[src/rtl/pwm.sv]
// Programmable PWM generator: a prescaler divides clk by T into ticks; pulse is high for ontime ticks, then low for offtime ticks.
// Optional PWM_SYNC_UPDATE_EN: settings are sampled into shadow registers only at each period start.
module pwm #(
    parameter int unsigned WIDTH     = 4,
    parameter int unsigned CNT_WIDTH = 2 * WIDTH
) (
    input  logic             clk,
    input  logic             rst,
    input  logic [WIDTH-1:0] ontime,
    input  logic [WIDTH-1:0] offtime,
    output logic             pulse,
    input  logic [WIDTH-1:0] T
);

    typedef enum logic {
        ON  = 1'b0,
        OFF = 1'b1
    } phase_t;

    phase_t               phase, phase_n;
    logic [CNT_WIDTH-1:0] presc, presc_n;
    logic [CNT_WIDTH-1:0] cnt, cnt_n;
    logic                 run;
    logic                 pulse_n;
    logic                 cap;

    logic [WIDTH-1:0]     on_s, off_s, t_s;
    logic [CNT_WIDTH-1:0] teff, cnt_inc;
    logic                 tick, on_done, off_done, on_live_nz;

`ifdef PWM_SYNC_UPDATE_EN
    logic [WIDTH-1:0] on_q, off_q, t_q;

    // Shadow copies, refreshed only when a new period begins
    always_ff @(posedge clk or negedge rst) begin
        if (!rst) begin
            on_q  <= '0;
            off_q <= '0;
            t_q   <= '0;
        end else if (cap) begin
            on_q  <= ontime;
            off_q <= offtime;
            t_q   <= T;
        end
    end

    assign on_s  = on_q;
    assign off_s = off_q;
    assign t_s   = t_q;
`else
    logic unused_cap;

    assign unused_cap = cap;
    assign on_s       = ontime;
    assign off_s      = offtime;
    assign t_s        = T;
`endif

    // Tick and phase-end decodes; >= keeps a lowered setting from wrapping the counters
    always_comb begin
        teff       = (t_s == '0) ? CNT_WIDTH'(1) : CNT_WIDTH'(t_s);
        tick       = (presc >= (teff - CNT_WIDTH'(1)));
        cnt_inc    = cnt + CNT_WIDTH'(1);
        on_done    = (cnt_inc >= CNT_WIDTH'(on_s));
        off_done   = (cnt_inc >= CNT_WIDTH'(off_s));
        on_live_nz = (ontime != '0);
    end

    // Next-state logic; pulse_n is the level for the coming cycle
    always_comb begin
        phase_n = phase;
        cnt_n   = cnt;
        pulse_n = pulse;
        cap     = 1'b0;
        presc_n = tick ? '0 : (presc + CNT_WIDTH'(1));

        if (!run) begin
            // First cycle after reset: start the ON phase without advancing the prescaler
            presc_n = presc;
            cnt_n   = '0;
            phase_n = ON;
            cap     = 1'b1;
            pulse_n = on_live_nz;
        end else begin
            case (phase)
                ON: begin
                    if (on_s == '0) begin
                        cnt_n = '0;
                        if (off_s != '0) begin
                            phase_n = OFF;
                            pulse_n = 1'b0;
                        end else begin
                            cap     = 1'b1;
                            pulse_n = on_live_nz;
                        end
                    end else if (tick) begin
                        if (on_done) begin
                            cnt_n = '0;
                            if (off_s == '0) begin
                                cap     = 1'b1;
                                pulse_n = on_live_nz;
                            end else begin
                                phase_n = OFF;
                                pulse_n = 1'b0;
                            end
                        end else begin
                            cnt_n = cnt_inc;
                        end
                    end
                end
                OFF: begin
                    if ((off_s == '0) || (tick && off_done)) begin
                        phase_n = ON;
                        cnt_n   = '0;
                        cap     = 1'b1;
                        pulse_n = on_live_nz;
                    end else if (tick) begin
                        cnt_n = cnt_inc;
                    end
                end
                default: begin
                    phase_n = ON;
                    cnt_n   = '0;
                    pulse_n = 1'b0;
                end
            endcase
        end
    end

    // State register
    always_ff @(posedge clk or negedge rst) begin
        if (!rst) begin
            phase <= ON;
            presc <= '0;
            cnt   <= '0;
            run   <= 1'b0;
            pulse <= 1'b0;
        end else begin
            phase <= phase_n;
            presc <= presc_n;
            cnt   <= cnt_n;
            run   <= 1'b1;
            pulse <= pulse_n;
        end
    end

endmodule

[config.mk]
export PLATFORM = ihp-sg13g2
export DESIGN_NAME = pwm
export DESIGN_NICKNAME = d
export VERILOG_FILES = /design/src/rtl/pwm.sv
export SDC_FILE = /design/constraint.sdc
export NUM_CORES = 1
export LEC_CHECK = 0
export BUFFER_PORTS_ARGS = -buffer_cell sg13g2_buf_1
export CORE_UTILIZATION = 40
export DETAILED_ROUTE_END_ITERATION = 8
export PLACE_DENSITY_LB_ADDON = 0.2
export RECOVER_POWER = 25
export SYNTH_ARGS = -nofsm -noshare
export SYNTH_HDL_FRONTEND = slang
export SYNTH_SLANG_ARGS = --single-unit
[constraint.sdc]
create_clock -name clk -period 2 [get_ports clk]
set_input_delay 0.4 -clock clk [delete_from_list [all_inputs] [get_ports clk]]
set_output_delay 0.4 -clock clk [all_outputs]
set_load 0.02 [all_outputs]
[ihp-sg13g2_excerpts/config.mk]
# From ihp-sg13g2/config.mk (excerpt)
# A value set with ?= is a default, which the design's own settings replace.
export DONT_USE_CELLS += \
sg13g2_lgcp_1 \
sg13g2_sighold \
sg13g2_slgcp_1 \
sg13g2_dfrbp_2
export IO_PLACER_V ?= Metal2
export IO_PLACER_H ?= Metal3
export CORE_MARGIN ?= 17.5
export PLACE_DENSITY ?= 0.65
export MIN_ROUTING_LAYER    ?= Metal2
export MAX_ROUTING_LAYER    ?= Metal5
[ihp-sg13g2_excerpts/tech.lef]
# From ihp-sg13g2/lef/sg13g2_tech.lef (excerpt)
LAYER Metal2
  TYPE ROUTING ;
  DIRECTION VERTICAL ;
  PITCH 0.48 ;
  WIDTH 0.20 ;
END Metal2
LAYER Metal3
  TYPE ROUTING ;
  DIRECTION HORIZONTAL ;
  PITCH 0.42 ;
  WIDTH 0.20 ;
END Metal3
LAYER Metal4
  TYPE ROUTING ;
  DIRECTION VERTICAL ;
  PITCH 0.48 ;
  WIDTH 0.20 ;
END Metal4
LAYER Metal5
  TYPE ROUTING ;
  DIRECTION HORIZONTAL ;
  PITCH 0.42 ;
  WIDTH 0.20 ;
END Metal5
# From ihp-sg13g2/lef/sg13g2_stdcell.lef (excerpt)
SITE CoreSite
  CLASS CORE ;
  SIZE 0.48 BY 3.78 ;
END CoreSite
[ihp-sg13g2_excerpts/setRC.tcl]
# From ihp-sg13g2/setRC.tcl (excerpt)
# kohm/um and pF/um, for estimates until the routed wires are extracted.
set_layer_rc -layer Metal2 -resistance 2.53519E-03 -capacitance 1.69121E-04
set_layer_rc -layer Metal3 -resistance 1.54329E-03 -capacitance 1.82832E-04
set_layer_rc -layer Metal4 -resistance 6.31424E-04 -capacitance 1.66454E-04
set_layer_rc -layer Metal5 -resistance 6.84051E-04 -capacitance 8.57431E-05
set_wire_rc -signal -resistance 2.07259E-03 -capacitance 1.73072E-04
set_wire_rc -clock -resistance 2.48603E-03 -capacitance 1.44812E-04
[ihp-sg13g2_excerpts/cells.lib]
/* An excerpt, not the whole library; the values are those that the flow read. Cells: for some kinds
   of gate, the type with the most total area after synthesis (run 1). Some cells of the worst setup
   path after synthesis (run 1) are included. Some of that path's arcs have their delay table, in
   full. Where several tables fit an arc's edges, the slowest sets its delay; tables that set no
   delay on this path are left out. Further tables are examples, with their first few index points
   only. Everything else is left out. */
/* ihp-sg13g2/lib/sg13g2_stdcell_typ_1p20V_25C.lib */
library (sg13g2_stdcell_typ_1p20V_25C) {
  delay_model : table_lookup;
  capacitive_load_unit (1,pf);
  leakage_power_unit : "1pW";
  time_unit : "1ns";
  voltage_unit : "1V";
  nom_temperature : 25;
  nom_voltage : 1.2;
  operating_conditions (sg13g2_stdcell_typ_1p20V_25C) {
    process : 1;
    temperature : 25;
    voltage : 1.2;
  }
  lu_table_template (TIMING_DELAY_7x7ds1) {
    variable_1 : input_net_transition;
    variable_2 : total_output_net_capacitance;
  }
  power_lut_template (passive_POWER_7x1ds1) {
    variable_1 : input_transition_time;
  }
  cell (sg13g2_a221oi_1) {
    area : 14.5152;
    cell_leakage_power : 157.856;
    pin (Y) {
      direction : "output";
      function : "!((A1*A2)+(B1*B2)+C1)";
      timing () {
        related_pin : "B1";
        timing_sense : negative_unate;
        timing_type : combinational;
        when : "(A1 * !A2 * B2 * !C1)";
        cell_rise (TIMING_DELAY_7x7ds1) {
          index_1 ("0.0186, 0.0966, 0.174, 0.3294, 0.6408, 1.263, 2.5074");
          index_2 ("0.001, 0.0234, 0.039, 0.0648, 0.108, 0.18, 0.3");
          values ( \
            "0.0954356, 0.296232, 0.433787, 0.660945, 1.04095, 1.67418, 2.72955", \
            "0.122105, 0.32595, 0.464102, 0.691878, 1.0722, 1.70558, 2.76193", \
            "0.141586, 0.351917, 0.490416, 0.718543, 1.0994, 1.73289, 2.78956", \
            "0.169938, 0.40228, 0.54362, 0.772564, 1.15366, 1.78748, 2.84372", \
            "0.207464, 0.48954, 0.64349, 0.881386, 1.26593, 1.90095, 2.95675", \
            "0.254606, 0.618826, 0.801697, 1.06937, 1.4767, 2.12261, 3.17955", \
            "0.323366, 0.80188, 1.03714, 1.36095, 1.83484, 2.5348, 3.6255" \
          );
        }
      }
    }
    pin (A1) {
      direction : "input";
      capacitance : 0.00296655;
    }
    pin (A2) {
      direction : "input";
      capacitance : 0.00300247;
    }
    pin (B1) {
      direction : "input";
      capacitance : 0.00292453;
    }
    pin (B2) {
      direction : "input";
      capacitance : 0.00302059;
    }
    pin (C1) {
      direction : "input";
      capacitance : 0.0028559;
    }
  }
  cell (sg13g2_dfrbpq_1) {
    area : 48.9888;
    cell_leakage_power : 510.516;
    pin (Q) {
      direction : "output";
      function : "IQ";
    }
    pin (CLK) {
      direction : "input";
      capacitance : 0.00276968;
      internal_power () {
        rise_power (passive_POWER_7x1ds1) {
          index_1 ("0.0186, 0.0966");
          values ( \
            "0.0110468, 0.0106605" \
          );
        }
      }
    }
    pin (D) {
      direction : "input";
      capacitance : 0.00141962;
    }
    pin (RESET_B) {
      direction : "input";
      capacitance : 0.00508666;
    }
    ff (IQ,IQN) {
      clear : "RESET_B'";
      clocked_on : "CLK";
      next_state : "D";
    }
  }
  cell (sg13g2_nand2b_2) {
    area : 14.5152;
    pin (Y) {
      direction : "output";
      function : "!(!A_N*B)";
      timing () {
        related_pin : "A_N";
        timing_sense : positive_unate;
        timing_type : combinational;
        cell_fall (TIMING_DELAY_7x7ds1) {
          index_1 ("0.0186, 0.0966, 0.174, 0.3294, 0.6408, 1.263, 2.5074");
          index_2 ("0.001, 0.0468, 0.078, 0.1296, 0.216, 0.36, 0.6");
          values ( \
            "0.0842136, 0.188233, 0.254974, 0.364938, 0.548765, 0.855287, 1.36588", \
            "0.122387, 0.226631, 0.293458, 0.40356, 0.587554, 0.894106, 1.40512", \
            "0.148539, 0.254066, 0.320917, 0.431082, 0.615266, 0.92166, 1.43262", \
            "0.18721, 0.295218, 0.362141, 0.472347, 0.656424, 0.963047, 1.47398", \
            "0.240283, 0.354225, 0.421262, 0.53126, 0.715459, 1.02227, 1.53309", \
            "0.305728, 0.43165, 0.497936, 0.608675, 0.79228, 1.09934, 1.60973", \
            "0.386684, 0.53154, 0.601177, 0.71073, 0.894434, 1.20021, 1.71059" \
          );
        }
      }
    }
    pin (A_N) {
      direction : "input";
      capacitance : 0.00219968;
    }
    pin (B) {
      direction : "input";
      capacitance : 0.00561566;
    }
  }
  cell (sg13g2_nor3_1) {
    area : 9.072;
    pin (Y) {
      direction : "output";
      function : "!(A+B+C)";
      timing () {
        related_pin : "B";
        timing_sense : negative_unate;
        timing_type : combinational;
        cell_fall (TIMING_DELAY_7x7ds1) {
          index_1 ("0.0186, 0.0966, 0.174, 0.3294, 0.6408, 1.263, 2.5074");
          index_2 ("0.001, 0.0234, 0.039, 0.0648, 0.108, 0.18, 0.3");
          values ( \
            "0.0273602, 0.0768107, 0.110157, 0.165141, 0.257053, 0.410222, 0.665257", \
            "0.0555303, 0.123415, 0.159222, 0.215354, 0.307246, 0.460181, 0.715334", \
            "0.071386, 0.158705, 0.200644, 0.26168, 0.356224, 0.509528, 0.764505", \
            "0.0924749, 0.211859, 0.265388, 0.339547, 0.445844, 0.605727, 0.861685", \
            "0.12004, 0.28928, 0.362413, 0.460102, 0.592818, 0.779161, 1.054", \
            "0.152371, 0.3957, 0.500718, 0.635132, 0.816247, 1.05449, 1.38434", \
            "0.185397, 0.52852, 0.68235, 0.879703, 1.13179, 1.46298, 1.8961" \
          );
        }
      }
    }
    pin (A) {
      direction : "input";
      capacitance : 0.00301098;
    }
    pin (B) {
      direction : "input";
      capacitance : 0.00302226;
    }
    pin (C) {
      direction : "input";
      capacitance : 0.00289876;
    }
  }
  cell (sg13g2_o21ai_1) {
    area : 9.072;
    cell_leakage_power : 126.64;
    pin (Y) {
      direction : "output";
      function : "!((A1+A2)*B1)";
    }
    pin (A1) {
      direction : "input";
      capacitance : 0.00337155;
    }
    pin (A2) {
      direction : "input";
      capacitance : 0.0033406;
    }
    pin (B1) {
      direction : "input";
      capacitance : 0.00320963;
    }
  }
}
-- Yosys cells after proc, flatten, opt, wreduce, memory -nomap -nowiden
Index checks and enable logic that the tools add are counted.
- flip-flop bits (word level): 19
- input bits: 14
- output and inout bits: 1
- logic and storage cells: 50
- bitwise logic cells: 1
- magnitude comparators: 3
- equal/unequal tests: 4
- reduce and logical (&&, ||, !) cells: 9
- add/subtract/negate cells: 3
- muxes and demuxes: 25
- operator list (cell ; count):
    $mux 8 ; 7
    $add 8x1->8 const B ; 2
    $ge 8x4->1 ; 2
    $pmux 8 s2 ; 1
    $mux 1 ; 14
    $logic_not 4->1 ; 3
    $ge 8x8->1 ; 1
    $ne 4x4->1 const B ; 2
    $reduce_bool 4->1 ; 2
    $sub 4x1->5 const B ; 1
    $mux 4 ; 1
    $ne 4x2->1 const B ; 1
    $pmux 1 s2 ; 2
    $ne 3x2->1 const B ; 1
    $reduce_and 3->1 ; 1
    $reduce_and 2->1 ; 1
    $logic_and 1x1->1 ; 1
    $logic_or 1x1->1 ; 1
    $not 1->1 ; 1

-- Depth between registers and ports, before layout
Gate-level depths: netlist (run 1).
- depth after elaboration: 9
- mapped depth: 8
- gate-level depth less buffers: 7

-- Least setup slack after synthesis (run 1)
OpenSTA, ideal clock, no wires.
- path kind: input-to-reg
- start point: input port ontime[0]
- end point: register cnt[1]
- arrival time: 1.424 ns
- setup slack: 0.457 ns
- path buffers: 0
- stages: 7
- data required time: 1.881 ns
- cell sequence: nand2b_2 > a221oi_1 > a221oi_1 > or4_1 > a221oi_1 > nor3_1 > a21o_1
- cells in the longest elaborated chain, start to end: 6
- elaborated cells on any way between the ends: 9
- those cells by class: order compare: 1; eq/ne: 1; mux: 5; reduce/logical: 2
- ends and longest elaborated chain (what ; line ; text):
    start, declared ; 9 ; input logic [WIDTH-1:0] ontime,
    $ge 8x4->1 ; 64 ; on_done = (cnt_inc >= CNT_WIDTH'(on_s));
    $mux 8 ; 97 ; if (on_done) begin
    $mux 8 ; 96 ; end else if (tick) begin
    $mux 8 ; 87 ; if (on_s == '0) begin
    $pmux 8 s2 ; 85 ; case (phase)
    $mux 8 ; 77 ; if (!run) begin
    end signal, assigned ; 141 ; cnt <= cnt_n;
    end, declared ; 22 ; logic [CNT_WIDTH-1:0] cnt, cnt_n;
Parallel ways exist; a longest one is shown, timed or not. The select of a mux whose other input is x is not followed.
A chain may end at the register's enable or synchronous reset.

-- Worst setup path in the final report (run 1)
Ends and elaborated chain as after synthesis.

-- The excerpt's cells in the synthesized netlist (run 1)
- instances and area (cell ; count ; total area (um2)):
    dfrbpq_1 ; 15 ; 734.8
    a221oi_1 ; 7 ; 101.6
    o21ai_1 ; 11 ; 99.8
    nor3_1 ; 4 ; 36.3
    nand2b_2 ; 1 ; 14.5
    other types (23) ; 100 ; 950.6
    all cells ; 138 ; 1937.6

-- Cell delays on the worst setup path before layout (run 1)
OpenSTA, ideal clock, no wires.
- path kind: input-to-reg
- input arrival: 0.4000 ns
- arcs (cell ; pins ; edge in and out ; slew at the input (ns) ; fanout ; output load (pF) ; arc delay (ns) ; arrival at the output (ns)):
    nand2b_2 ; A_N to Y ; fall to fall ; 0.0000 ; 2 ; 0.0059 ; 0.0862 ; 0.4862
    a221oi_1 ; B1 to Y ; fall to rise ; 0.0337 ; 4 ; 0.0123 ; 0.2022 ; 0.6883
    a221oi_1 ; A2 to Y ; rise to fall ; 0.2206 ; 2 ; 0.0056 ; 0.1474 ; 0.8358
    or4_1 ; A to X ; fall to fall ; 0.1145 ; 1 ; 0.0029 ; 0.2244 ; 1.0602
    a221oi_1 ; B1 to Y ; fall to rise ; 0.0423 ; 3 ; 0.0094 ; 0.1792 ; 1.2394
    nor3_1 ; B to Y ; rise to fall ; 0.1875 ; 1 ; 0.0026 ; 0.0795 ; 1.3189
    a21o_1 ; B1 to X ; fall to fall ; 0.0517 ; 1 ; 0.0014 ; 0.1051 ; 1.4240
- arrival time: 1.4240 ns
- data required time: 1.8810 ns
- setup slack: 0.4570 ns

==> results of run 1 <==
==> state kept, by name, summed over array words and instances, names as in the netlist <==
name and cells:
cnt 8, presc 4, phase 1, pulse 1
run 1
==> cells by family (layout without fill, tap and decap cells) <==
logic type | count (synthesis) | after routing | synth area share [%]
buffers and inverters | 14 | 36 | 5.99
and+or+nand+nor | 75 | 75 | 36.5
xor gates and xnor gates | 2 | 2 | 1.50
DFF | 15 | 15 | 37.9
other | 1 | 1 | 0.375
AOI/OAI and AO/OA | 31 | 31 | 17.7
==> area by class of cell <==
cell class / count / share of cell area (%)
clock buffers: 5 / 2.19
clock inverters: 1 / 0.263
inverters: 10 / 2.63
multi-input cells: 108 / 52.1
flip-flops and latches: 15 / 35.5
tie cells: 1 / 0.350
repair buffers: 20 / 7.01
==> critical path, cell delays in order <==
cell	delay [ns]
buf_1	0.08
nand2b_2	0.12
a221oi_1	0.25
a221oi_1	0.18
nor4_1	0.31
a21o_1	0.18
nand3b_1	0.09
a21o_1	0.13
==> final timing paths <==
path                                start     end  slack, ns  cells past startpoint
worst max-delay path            ontime[0]  cnt[1]       0.34                      8
worst min register to register     cnt[6]  cnt[6]       0.29                      1
worst max register to register     cnt[1]  cnt[1]       0.37                      8
worst min-delay path               cnt[6]  cnt[6]       0.29                      1
min in group asynchronous             rst     run       0.55                      1
max in group asynchronous             rst  cnt[5]       1.15                      2
==> per-layer routing <==
metal   track usage [%]  routed length (um)  part of all wire, %  vias up
Metal1                -                   -                    -      546
Metal2             12.0                1980                   55      446
Metal3             7.85                1540                   43       21
Metal4                0                  84                  2.3        0
Metal5                0                   0                    0        -
==> power by group through the flow <==
| stage | Combinational [uW] | Clock (uW) | Sequential, uW |
|---|---|---|---|
| 3_5_place_dp | 259 | 0 | 550 |
| 5_1_grt | 292 | 141 | 549 |
| 6_report | 262 | 122 | 542 |
| 4_1_cts | 261 | 125 | 543 |
| 2_1_floorplan | 212 | 0 | 536 |
| 3_3_place_gp | 251 | 0 | 546 |
==> cells in the mapped netlist <==
cell type / number
tiehi: 1
buf_1: 2
nor4_1: 4
nand3b_1: 2
or4_1: 2
a22oi_1: 5
inv_1: 10
or2_1: 4
and4_1: 2
nor3_1: 4
buf_8: 2
and2_1: 9
and3_1: 2
xor2_1: 1
dfrbpq_1: 15
nor3_2: 1
nand2b_1: 10
nand2_1: 9
xnor2_1: 1
nor2_1: 9
nand4_1: 2
nor2b_1: 6
a221oi_1: 7
a21oi_1: 4
nand2b_2: 1
nand3_1: 8
a21o_1: 4
o21ai_1: 11
==> per-stage QoR <==
stage	util, %	hold WS (ns)
floorplan	-	0.266
global placement	43.0	0.277
detailed placement	43.0	0.279
CTS	44.1	0.293
global route	44.1	0.313
finish	44.1	0.289
==> results_dict.tcl, run 1 <==
set metrics [dict create \
    synth_top_area_share_pct 37.9 \
    overflow 0 \
    antenna_found_initial 0 \
    rows 18 \
    fin_setup_tns_ns 0 \
    dpl.hpwl_um 2820 \
    synthCells 138 \
    postCtsResizedCells 0 \
    vias_per_cell 6.33 \
    cts_tree "built" \
    multi_input_area_um2 1080 \
    grtUsageTotal_pct 4.84 \
    nets 175 \
    cap_viol_max_count 0 \
    die_w_um 105 \
    synth_area_per_cell_um2 14.0 \
    most-common-layout-cells "buf_1, dfrbpq_1, inv_1, o21ai_1, nand2b_1" \
    hold_viol 0 \
    timing.final.crit_share_pct 83.0 \
    worst_pin_slew_ns 0.399 \
    clk_pin_slew_ns 0.05 \
    place_area_um2 2020 \
    numCtsBuffers 5 \
    drt-initial-drc-count 80 \
    slew_headroom_pct 84.1 \
    critPathMaxFanout 4 \
    grt_pass1_wl_um 5800 \
    hold_class "flop to flop" \
    synthTopCellsByArea "dfrbpq_1, a221oi_1, o21ai_1" \
    portBuffers 14 \
    htreeDepth 2 \
    cts_setup_buffers 0 \
    outcome "complete, no violations" \
    synth_area_leader_cell "dfrbpq_1" \
    total_power_uw 926 \
    yosysWarnings 1 \
    final_antenna_net_count 0 \
    setup_violations 0 \
    clock_latency_ns 0.18 \
    stdcell_count 160 \
    postLayoutSetupSlackWorst_ns 0.340 \
    layout_commonest_cell "buf_1" \
    fin_crit_ns 1.66 \
    netlist_area_um2 1940 \
    core-area_um2 4700 \
    power_density_nw_per_um2 447 \
    drive_gt1_share_pct 4.38 \
    intPower_uw 652 \
    ys_types 28 \
    fillers 299 \
    worstPathArrival_ns 1.73 \
    start_util_pct 41.2 \
    dp.cells 154 \
    hold_buffers 0 \
    place_congestion 0.453 \
    p_sw_uw 274 \
    syn_nets 152 \
    grt_max_degree 9 \
    drc_errors 0 \
    leakagePower_uw 0.171 \
    syn2layout_area_growth_pct 6.93 \
    sw_frac_of_total_pct 29.6 \
    routed_wl_um 3600 \
    cp-end-kind "flop" \
    comb_power_share_pct 28.3 \
    die_area_um2 10900 \
    rsz0062_at_grt "no" \
    firstDrtPassIters 4 \
    cp_data_required_time_ns 2.07 \
    ios 15 \
    max_freq_mhz 602 \
    crit_type "input port to flop" \
    grt_pass1_vias 1015 \
    num_vias 1013 \
    die_h_um 105 \
    skew_ns 0.00329 \
    ir_worst_vdd_v 0.00227 \
    tap_cells 0 \
    ys_seq_area_share_pct 37.9 \
    final_cell_area_um2 2070 \
    fanout_violations 0 \
    root_buffer "buf_2" \
    p_clk_share_pct 13.2 \
    regArea_um2 735 \
    sequentialPowerShare_pct 58.6 \
    clock-sinks 15 \
    dp_slack_ns 0.160 \
    cts_buffer_depth 2 \
    diodes 0 \
    drv_slew 0 \
    wl_per_cell_um 22.5 \
    start_kind "input port" \
    ys_ff_latch 15 \
]
(Power assumes the default switching activity.)
==> run 2: changes to the inputs <==
==> constraint.sdc (replaced) <==
create_clock -name clk -period 1.6 [get_ports clk]
set_input_delay 0.32 -clock clk [delete_from_list [all_inputs] [get_ports clk]]
set_output_delay 0.32 -clock clk [all_outputs]
set_load 0.02 [all_outputs]
==> run 2 against run 1 <==
Sequential power increased by 26%; clock power increased by 20%; cell count increased by 11%; global-route usage increased by 0.26 points; cell area increased by 6.6%; hold slack improved by 0.0062 ns; clock-buffer cell count unchanged; via count increased by 9.6%; largest cell class unchanged; highest routed layer unchanged.
==> results_dict.tcl, run 2 (synthesized netlist as in run 1, its figures left out) <==
set metrics [dict create \
    num_vias 1110 \
    hold_viol 0 \
    timing.rr.end "cnt[1]" \
    hp-start "cnt[5]" \
    firstDrtPassIters 4 \
    final_cell_area_um2 2210 \
    grt_use_metal2_pct 13.4 \
    antenna_found_initial 0 \
    tap_cells 0 \
    start_kind "input port" \
    hold_depth 1 \
    dp.cells 165 \
    drive_gt1_share_pct 5.08 \
    cp-end-kind "flop" \
    crit_chain "buf_1, nor2b_1, a221oi_1, a221oi_1, or4_1, a221oi_1, nor3_1, a21o_1" \
    drc_errors 0 \
    finish.utilization_pct 47.0 \
    clock-sinks 15 \
    fin_crit_ns 1.55 \
    path_buf_inv 1 \
    outcome "complete, no violations" \
    ir_worst_vdd_v 0.00500 \
    worst_pin_slew_ns 0.267 \
    r2r_slack_ns 0.07 \
    slew_headroom_pct 89.3 \
    cap_viol_max_count 0 \
    grtUsageTotal_pct 5.10 \
    final_antenna_net_count 0 \
    dr_wl_metal3_um 1540 \
    largest_register_ffs 8 \
    wl_metal4_um 104 \
    p_sw_uw 352 \
    nets 192 \
    metal4_usage_pct 0 \
    crit_type "input port to flop" \
    die_h_um 105 \
    power_density_nw_per_um2 538 \
    overflow 0 \
    sw_frac_of_total_pct 29.6 \
    diodes 0 \
    top_register "cnt" \
    skew_ns 0.00259 \
    wl_per_cell_um 22.1 \
    drv_slew 0 \
    start_util_pct 41.2 \
    syn2layout_area_growth_pct 14.0 \
    top_regs "cnt (8), presc (4)" \
    whs_ns 0.295 \
    clk_pin_slew_ns 0.05 \
    comb_power_share_pct 30.1 \
    cp_data_required_time_ns 1.67 \
    htreeDepth 2 \
    min_to "cnt[5]" \
    cts_tree "built" \
    max_freq_mhz 643 \
    dpl.hpwl_um 2970 \
    layout_commonest_cell "buf_1" \
    p_clk_share_pct 12.4 \
    drt-metal2-wl_um 2270 \
    core-area_um2 4700 \
    cpPeakStageDelay_ns 0.25 \
    grt_pass1_wl_um 6170 \
    ios 15 \
    die_area_um2 10900 \
    leakagePower_uw 0.162 \
    setup_violations 0 \
    timing.final.crit_share_pct 97.1 \
    vias_per_cell 6.27 \
    top_usage_layer "Metal2" \
    stdcell_count 177 \
    numCtsBuffers 5 \
    drt-initial-drc-count 94 \
    clock_latency_ns 0.18 \
    metal3_usage_pct 7.75 \
    rr_startpoint "cnt[2]" \
    cp_slowest_cell "a221oi_1" \
    worstPathArrival_ns 1.62 \
    fanout_violations 0 \
    sequentialPowerShare_pct 57.5 \
    portBuffers 14 \
    die_w_um 105 \
    worst-path-stages 8 \
    grt_max_degree 9 \
    cts_buffer_depth 2 \
    cp_common_cell "a221oi_1" \
    place_congestion 0.452 \
    root_buffer "buf_2" \
    most-common-layout-cells "buf_1, dfrbpq_1, inv_1, o21ai_1, nand2b_1" \
    place_area_um2 2100 \
    routed_wl_um 3920 \
    grt_pass1_vias 1106 \
    r2r_cells 7 \
    total_power_uw 1190 \
    intPower_uw 836 \
    rows 18 \
    critPathMaxFanout 5 \
    crit_family "compound AO/OA/AOI/OAI gates" \
    hold_buffers 0 \
    hold_class "flop to flop" \
]
[run 2: power groups by stage]
stage	registers, uW	clock network (uW)	logic, uW
finish	683	147	358
global route	690	168	401
CTS	680	152	338
detailed placement	688	0	336
global placement	684	0	326
floorplan	670	0	265
[run 2: layer usage]
metal,share of wire (%),up-vias
Metal3,39,32
Metal5,0,-
Metal2,58,494
Metal1,-,584
Metal4,2.7,0
[run 2: final cells by class]
type | count | area, um2
Inverter | 10 | 54.4
Multi-Input combinational cell | 108 | 1090
Tie cell | 1 | 7.26
Fill cell | 301 | 2490
Sequential cell | 15 | 737
Clock buffer | 5 | 45.4
Clock inverter | 1 | 5.44
Timing Repair Buffer | 37 | 269
[run 2: worst max-delay path by stage]
stage / start / end / slack, ns
final: ontime[1] / cnt[1] / 0.05
after CTS: cnt[0] / cnt[1] / 0.1
after global routing: cnt[2] / cnt[0] / -0.02
after detailed placement: ontime[1] / cnt[1] / -0.08
after floorplan: ontime[0] / cnt[1] / 0.14
after global placement: ontime[1] / cnt[1] / -0.03
[run 2: metrics by stage]
| step | TNS [ns] | setup slack [ns] |
|---|---|---|
| 2_1_floorplan | 0 | 0.137 |
| 3_3_place_gp | -0.0540 | -0.0318 |
| 3_5_place_dp | -0.361 | -0.0811 |
| 4_1_cts | 0 | 0.0972 |
| 5_1_grt | -0.0524 | -0.0197 |
| 6_report | 0 | 0.0458 |
[run 2: what timing repair did]
item	CTS	global route
setup endpoints to repair	0	5
setup buffers	0	6
resized for setup	0	2
==> run 3: changes to the inputs <==
--- a/config.mk
+++ b/config.mk
@@ -5,6 +5,7 @@
 export SDC_FILE = /design/constraint.sdc
 export NUM_CORES = 1
 export LEC_CHECK = 0
+export ABC_AREA = 1
 export BUFFER_PORTS_ARGS = -buffer_cell sg13g2_buf_1
 export CORE_UTILIZATION = 40
 export DETAILED_ROUTE_END_ITERATION = 8
==> constraint.sdc (replaced) <==
create_clock -name clk -period 1.6 [get_ports clk]
set_input_delay 0.16 -clock clk [delete_from_list [all_inputs] [get_ports clk]]
set_output_delay 0.16 -clock clk [all_outputs]
set_load 0.02 [all_outputs]
==> run 3 against run 2 <==
Synthesized cell count up 2.2%; critical path type is now flop to flop; largest cell class unchanged; worst setup slack improved by 0.23 ns; die area down 6.0%.
==> results_dict.tcl, run 3 <==
set metrics [dict create \
    outcome "complete, no violations" \
    synthCells 141 \
    rsz0062_at_grt "no" \
    start_kind "flop" \
    drc_errors 0 \
    clock-sinks 15 \
    worstPathArrival_ns 1.39 \
    synth_area_per_cell_um2 12.5 \
    hold_viol 0 \
    timing.final.crit_share_pct 82.7 \
    htreeDepth 2 \
    syn_nets 155 \
    rows 17 \
    total_power_uw 1070 \
    tap_cells 0 \
    layout_commonest_cell "nand2_1" \
    overflow 0 \
    die_w_um 101 \
    cap_viol_max_count 0 \
    hold_class "input port to flop" \
    cp-end-kind "flop" \
    multi_input_area_um2 913 \
    yosysWarnings 1 \
    ys_seq_area_share_pct 41.7 \
    final_antenna_net_count 0 \
    drive_gt1_share_pct 9.82 \
    synth_most_common_cell "nand2_1" \
    grtUsageTotal_pct 4.31 \
    cp_common_cell "nand2_2" \
    postCtsResizedCells 0 \
    cts_tree "built" \
    vias_per_cell 5.76 \
    nets 178 \
    wl_per_cell_um 17.4 \
    top_register "cnt" \
    synthTopCellsByArea "dfrbpq_1, nand2_1, nor2_1" \
    ys_types 17 \
    drv_slew 0 \
    regArea_um2 735 \
    ios 15 \
    clk_pin_slew_ns 0.04 \
    slew_headroom_pct 90.0 \
    leakagePower_uw 0.147 \
    core-area_um2 4230 \
    grt_max_degree 9 \
    path_buf_inv 0 \
    power_density_nw_per_um2 554 \
    synth_top_area_share_pct 41.7 \
    grt_pass1_wl_um 4920 \
    cp_data_required_time_ns 1.66 \
    fillers 274 \
    drt-initial-drc-count 48 \
    crit_type "flop to flop" \
    critPathMaxFanout 5 \
    most-common-layout-cells "nand2_1, inv_1, nor2_1, buf_1, dfrbpq_1" \
    syn2layout_area_growth_pct 9.46 \
    num_vias 939 \
    synth_area_leader_cell "dfrbpq_1" \
    largest_register_ffs 8 \
    netlist_area_um2 1760 \
    numCtsBuffers 5 \
    place_congestion 0.474 \
    firstDrtPassIters 4 \
    fin_crit_ns 1.32 \
    dpl.hpwl_um 2340 \
    cpPeakStageDelay_ns 0.23 \
    hold_buffers 0 \
    die_h_um 101 \
    portBuffers 14 \
    crit_family "simple AND/OR/NAND/NOR gates" \
    fanout_violations 0 \
    diodes 0 \
    cts_setup_buffers 0 \
    clock_latency_ns 0.19 \
    grt_pass1_vias 903 \
    cts_buffer_depth 2 \
    fin_setup_tns_ns 0 \
    ys_top_cells_by_count "nand2_1, inv_1, nor2_1, dfrbpq_1, nand3_1" \
    routed_wl_um 2840 \
    cp_slowest_cell "dfrbpq_1" \
    ir_worst_vdd_v 0.00404 \
    setup_violations 0 \
    synth_ff_type "dfrbpq_1" \
    skew_ns 0.0103 \
    crit_chain "nand3_1, nor3_2, nand3_1, nand2_1, nand2_2, nor2_2, nand2_2, nand2_2, nand2_2, nand2_2, nand3_1, nand2_1" \
    max_freq_mhz 756 \
    start_util_pct 41.7 \
    worst_pin_slew_ns 0.251 \
    top_regs "cnt (8), presc (4)" \
    antenna_found_initial 0 \
    die_area_um2 10300 \
    root_buffer "buf_2" \
    ys_ff_latch 15 \
]
## run 3: cell types whose count changed after synthesis, moves of 4 or more
cell | previous run | this run
a21o_1 | 4 | 0
and2_1 | 9 | 0
a221oi_1 | 7 | 0
inv_1 | 10 | 20
o21ai_1 | 11 | 5
a22oi_1 | 5 | 0
nand3_1 | 8 | 12
nand2_2 | 0 | 8
nor2b_1 | 6 | 0
nor2_1 | 9 | 17
nand2_1 | 9 | 34
## run 3: cell type report
class,instances,share of cell area (%)
clock buffers,5,2.35
multi-input cells,105,47.3
flip-flops and latches,15,38.1
inverters,20,5.64
tie cells,1,0.376
clock inverters,1,0.282
repair buffers,16,6.02
## run 3: worst register-to-register path: cells and delay by family (launching register included)
kind          cells  stage delay [ns]
flops             1             0.23
simple gates     12             1.00
## run 3: worst paths after layout
kind | from | slack [ns] | cells past startpoint | end
worst min-delay path | ontime[1] | 0.26 | 4 | phase
worst max-delay path | cnt[0] | 0.28 | 12 | cnt[3]
worst min register to register | cnt[7] | 0.29 | 2 | cnt[7]
min in group asynchronous | rst | 0.32 | 1 | cnt[6]
max in group asynchronous | rst | 0.99 | 2 | cnt[1]
worst max register to register | cnt[0] | 0.28 | 12 | cnt[3]
## run 3: per-stage QoR
stage                     instances  utilization [%]  hold WS, ns  cell area [um2]  setup WS [ns]
after floorplan                 141                -        0.257             1760          0.421
after global placement          157             44.5        0.279             1880          0.309
after detailed placement        157             44.5        0.279             1880          0.285
after CTS                       163             45.7        0.257             1930          0.267
after global routing            163             45.7        0.260             1930         0.0765
final                           163             45.7        0.264             1930          0.277
## run 3: report_power, final
part	total, uW	internal [uW]	switching [uW]
Sequential	657	615	42.4
Clock	148	63.5	84.7
Combinational	263	99.0	164
## run 3: cell families (layout without fill, tap and decap cells)
| group | after synthesis | count (layout) | share of synthesized area, % |
|---|---|---|---|
| buf+inv | 20 | 42 | 6.17 |
| xor+xnor | 3 | 3 | 2.47 |
| other cells | 1 | 1 | 0.412 |
| compound gates | 9 | 9 | 4.63 |
| simple gates | 93 | 93 | 44.7 |
| flops | 15 | 15 | 41.7 |
## run 3: metal layers
layer / global-route usage, % / vias up / routed length [um]
Metal5: 0 / - / 0
Metal4: 0 / 0 / 48
Metal3: 6.78 / 20 / 1230
Metal2: 11.0 / 420 / 1560
Metal1: - / 499 / -
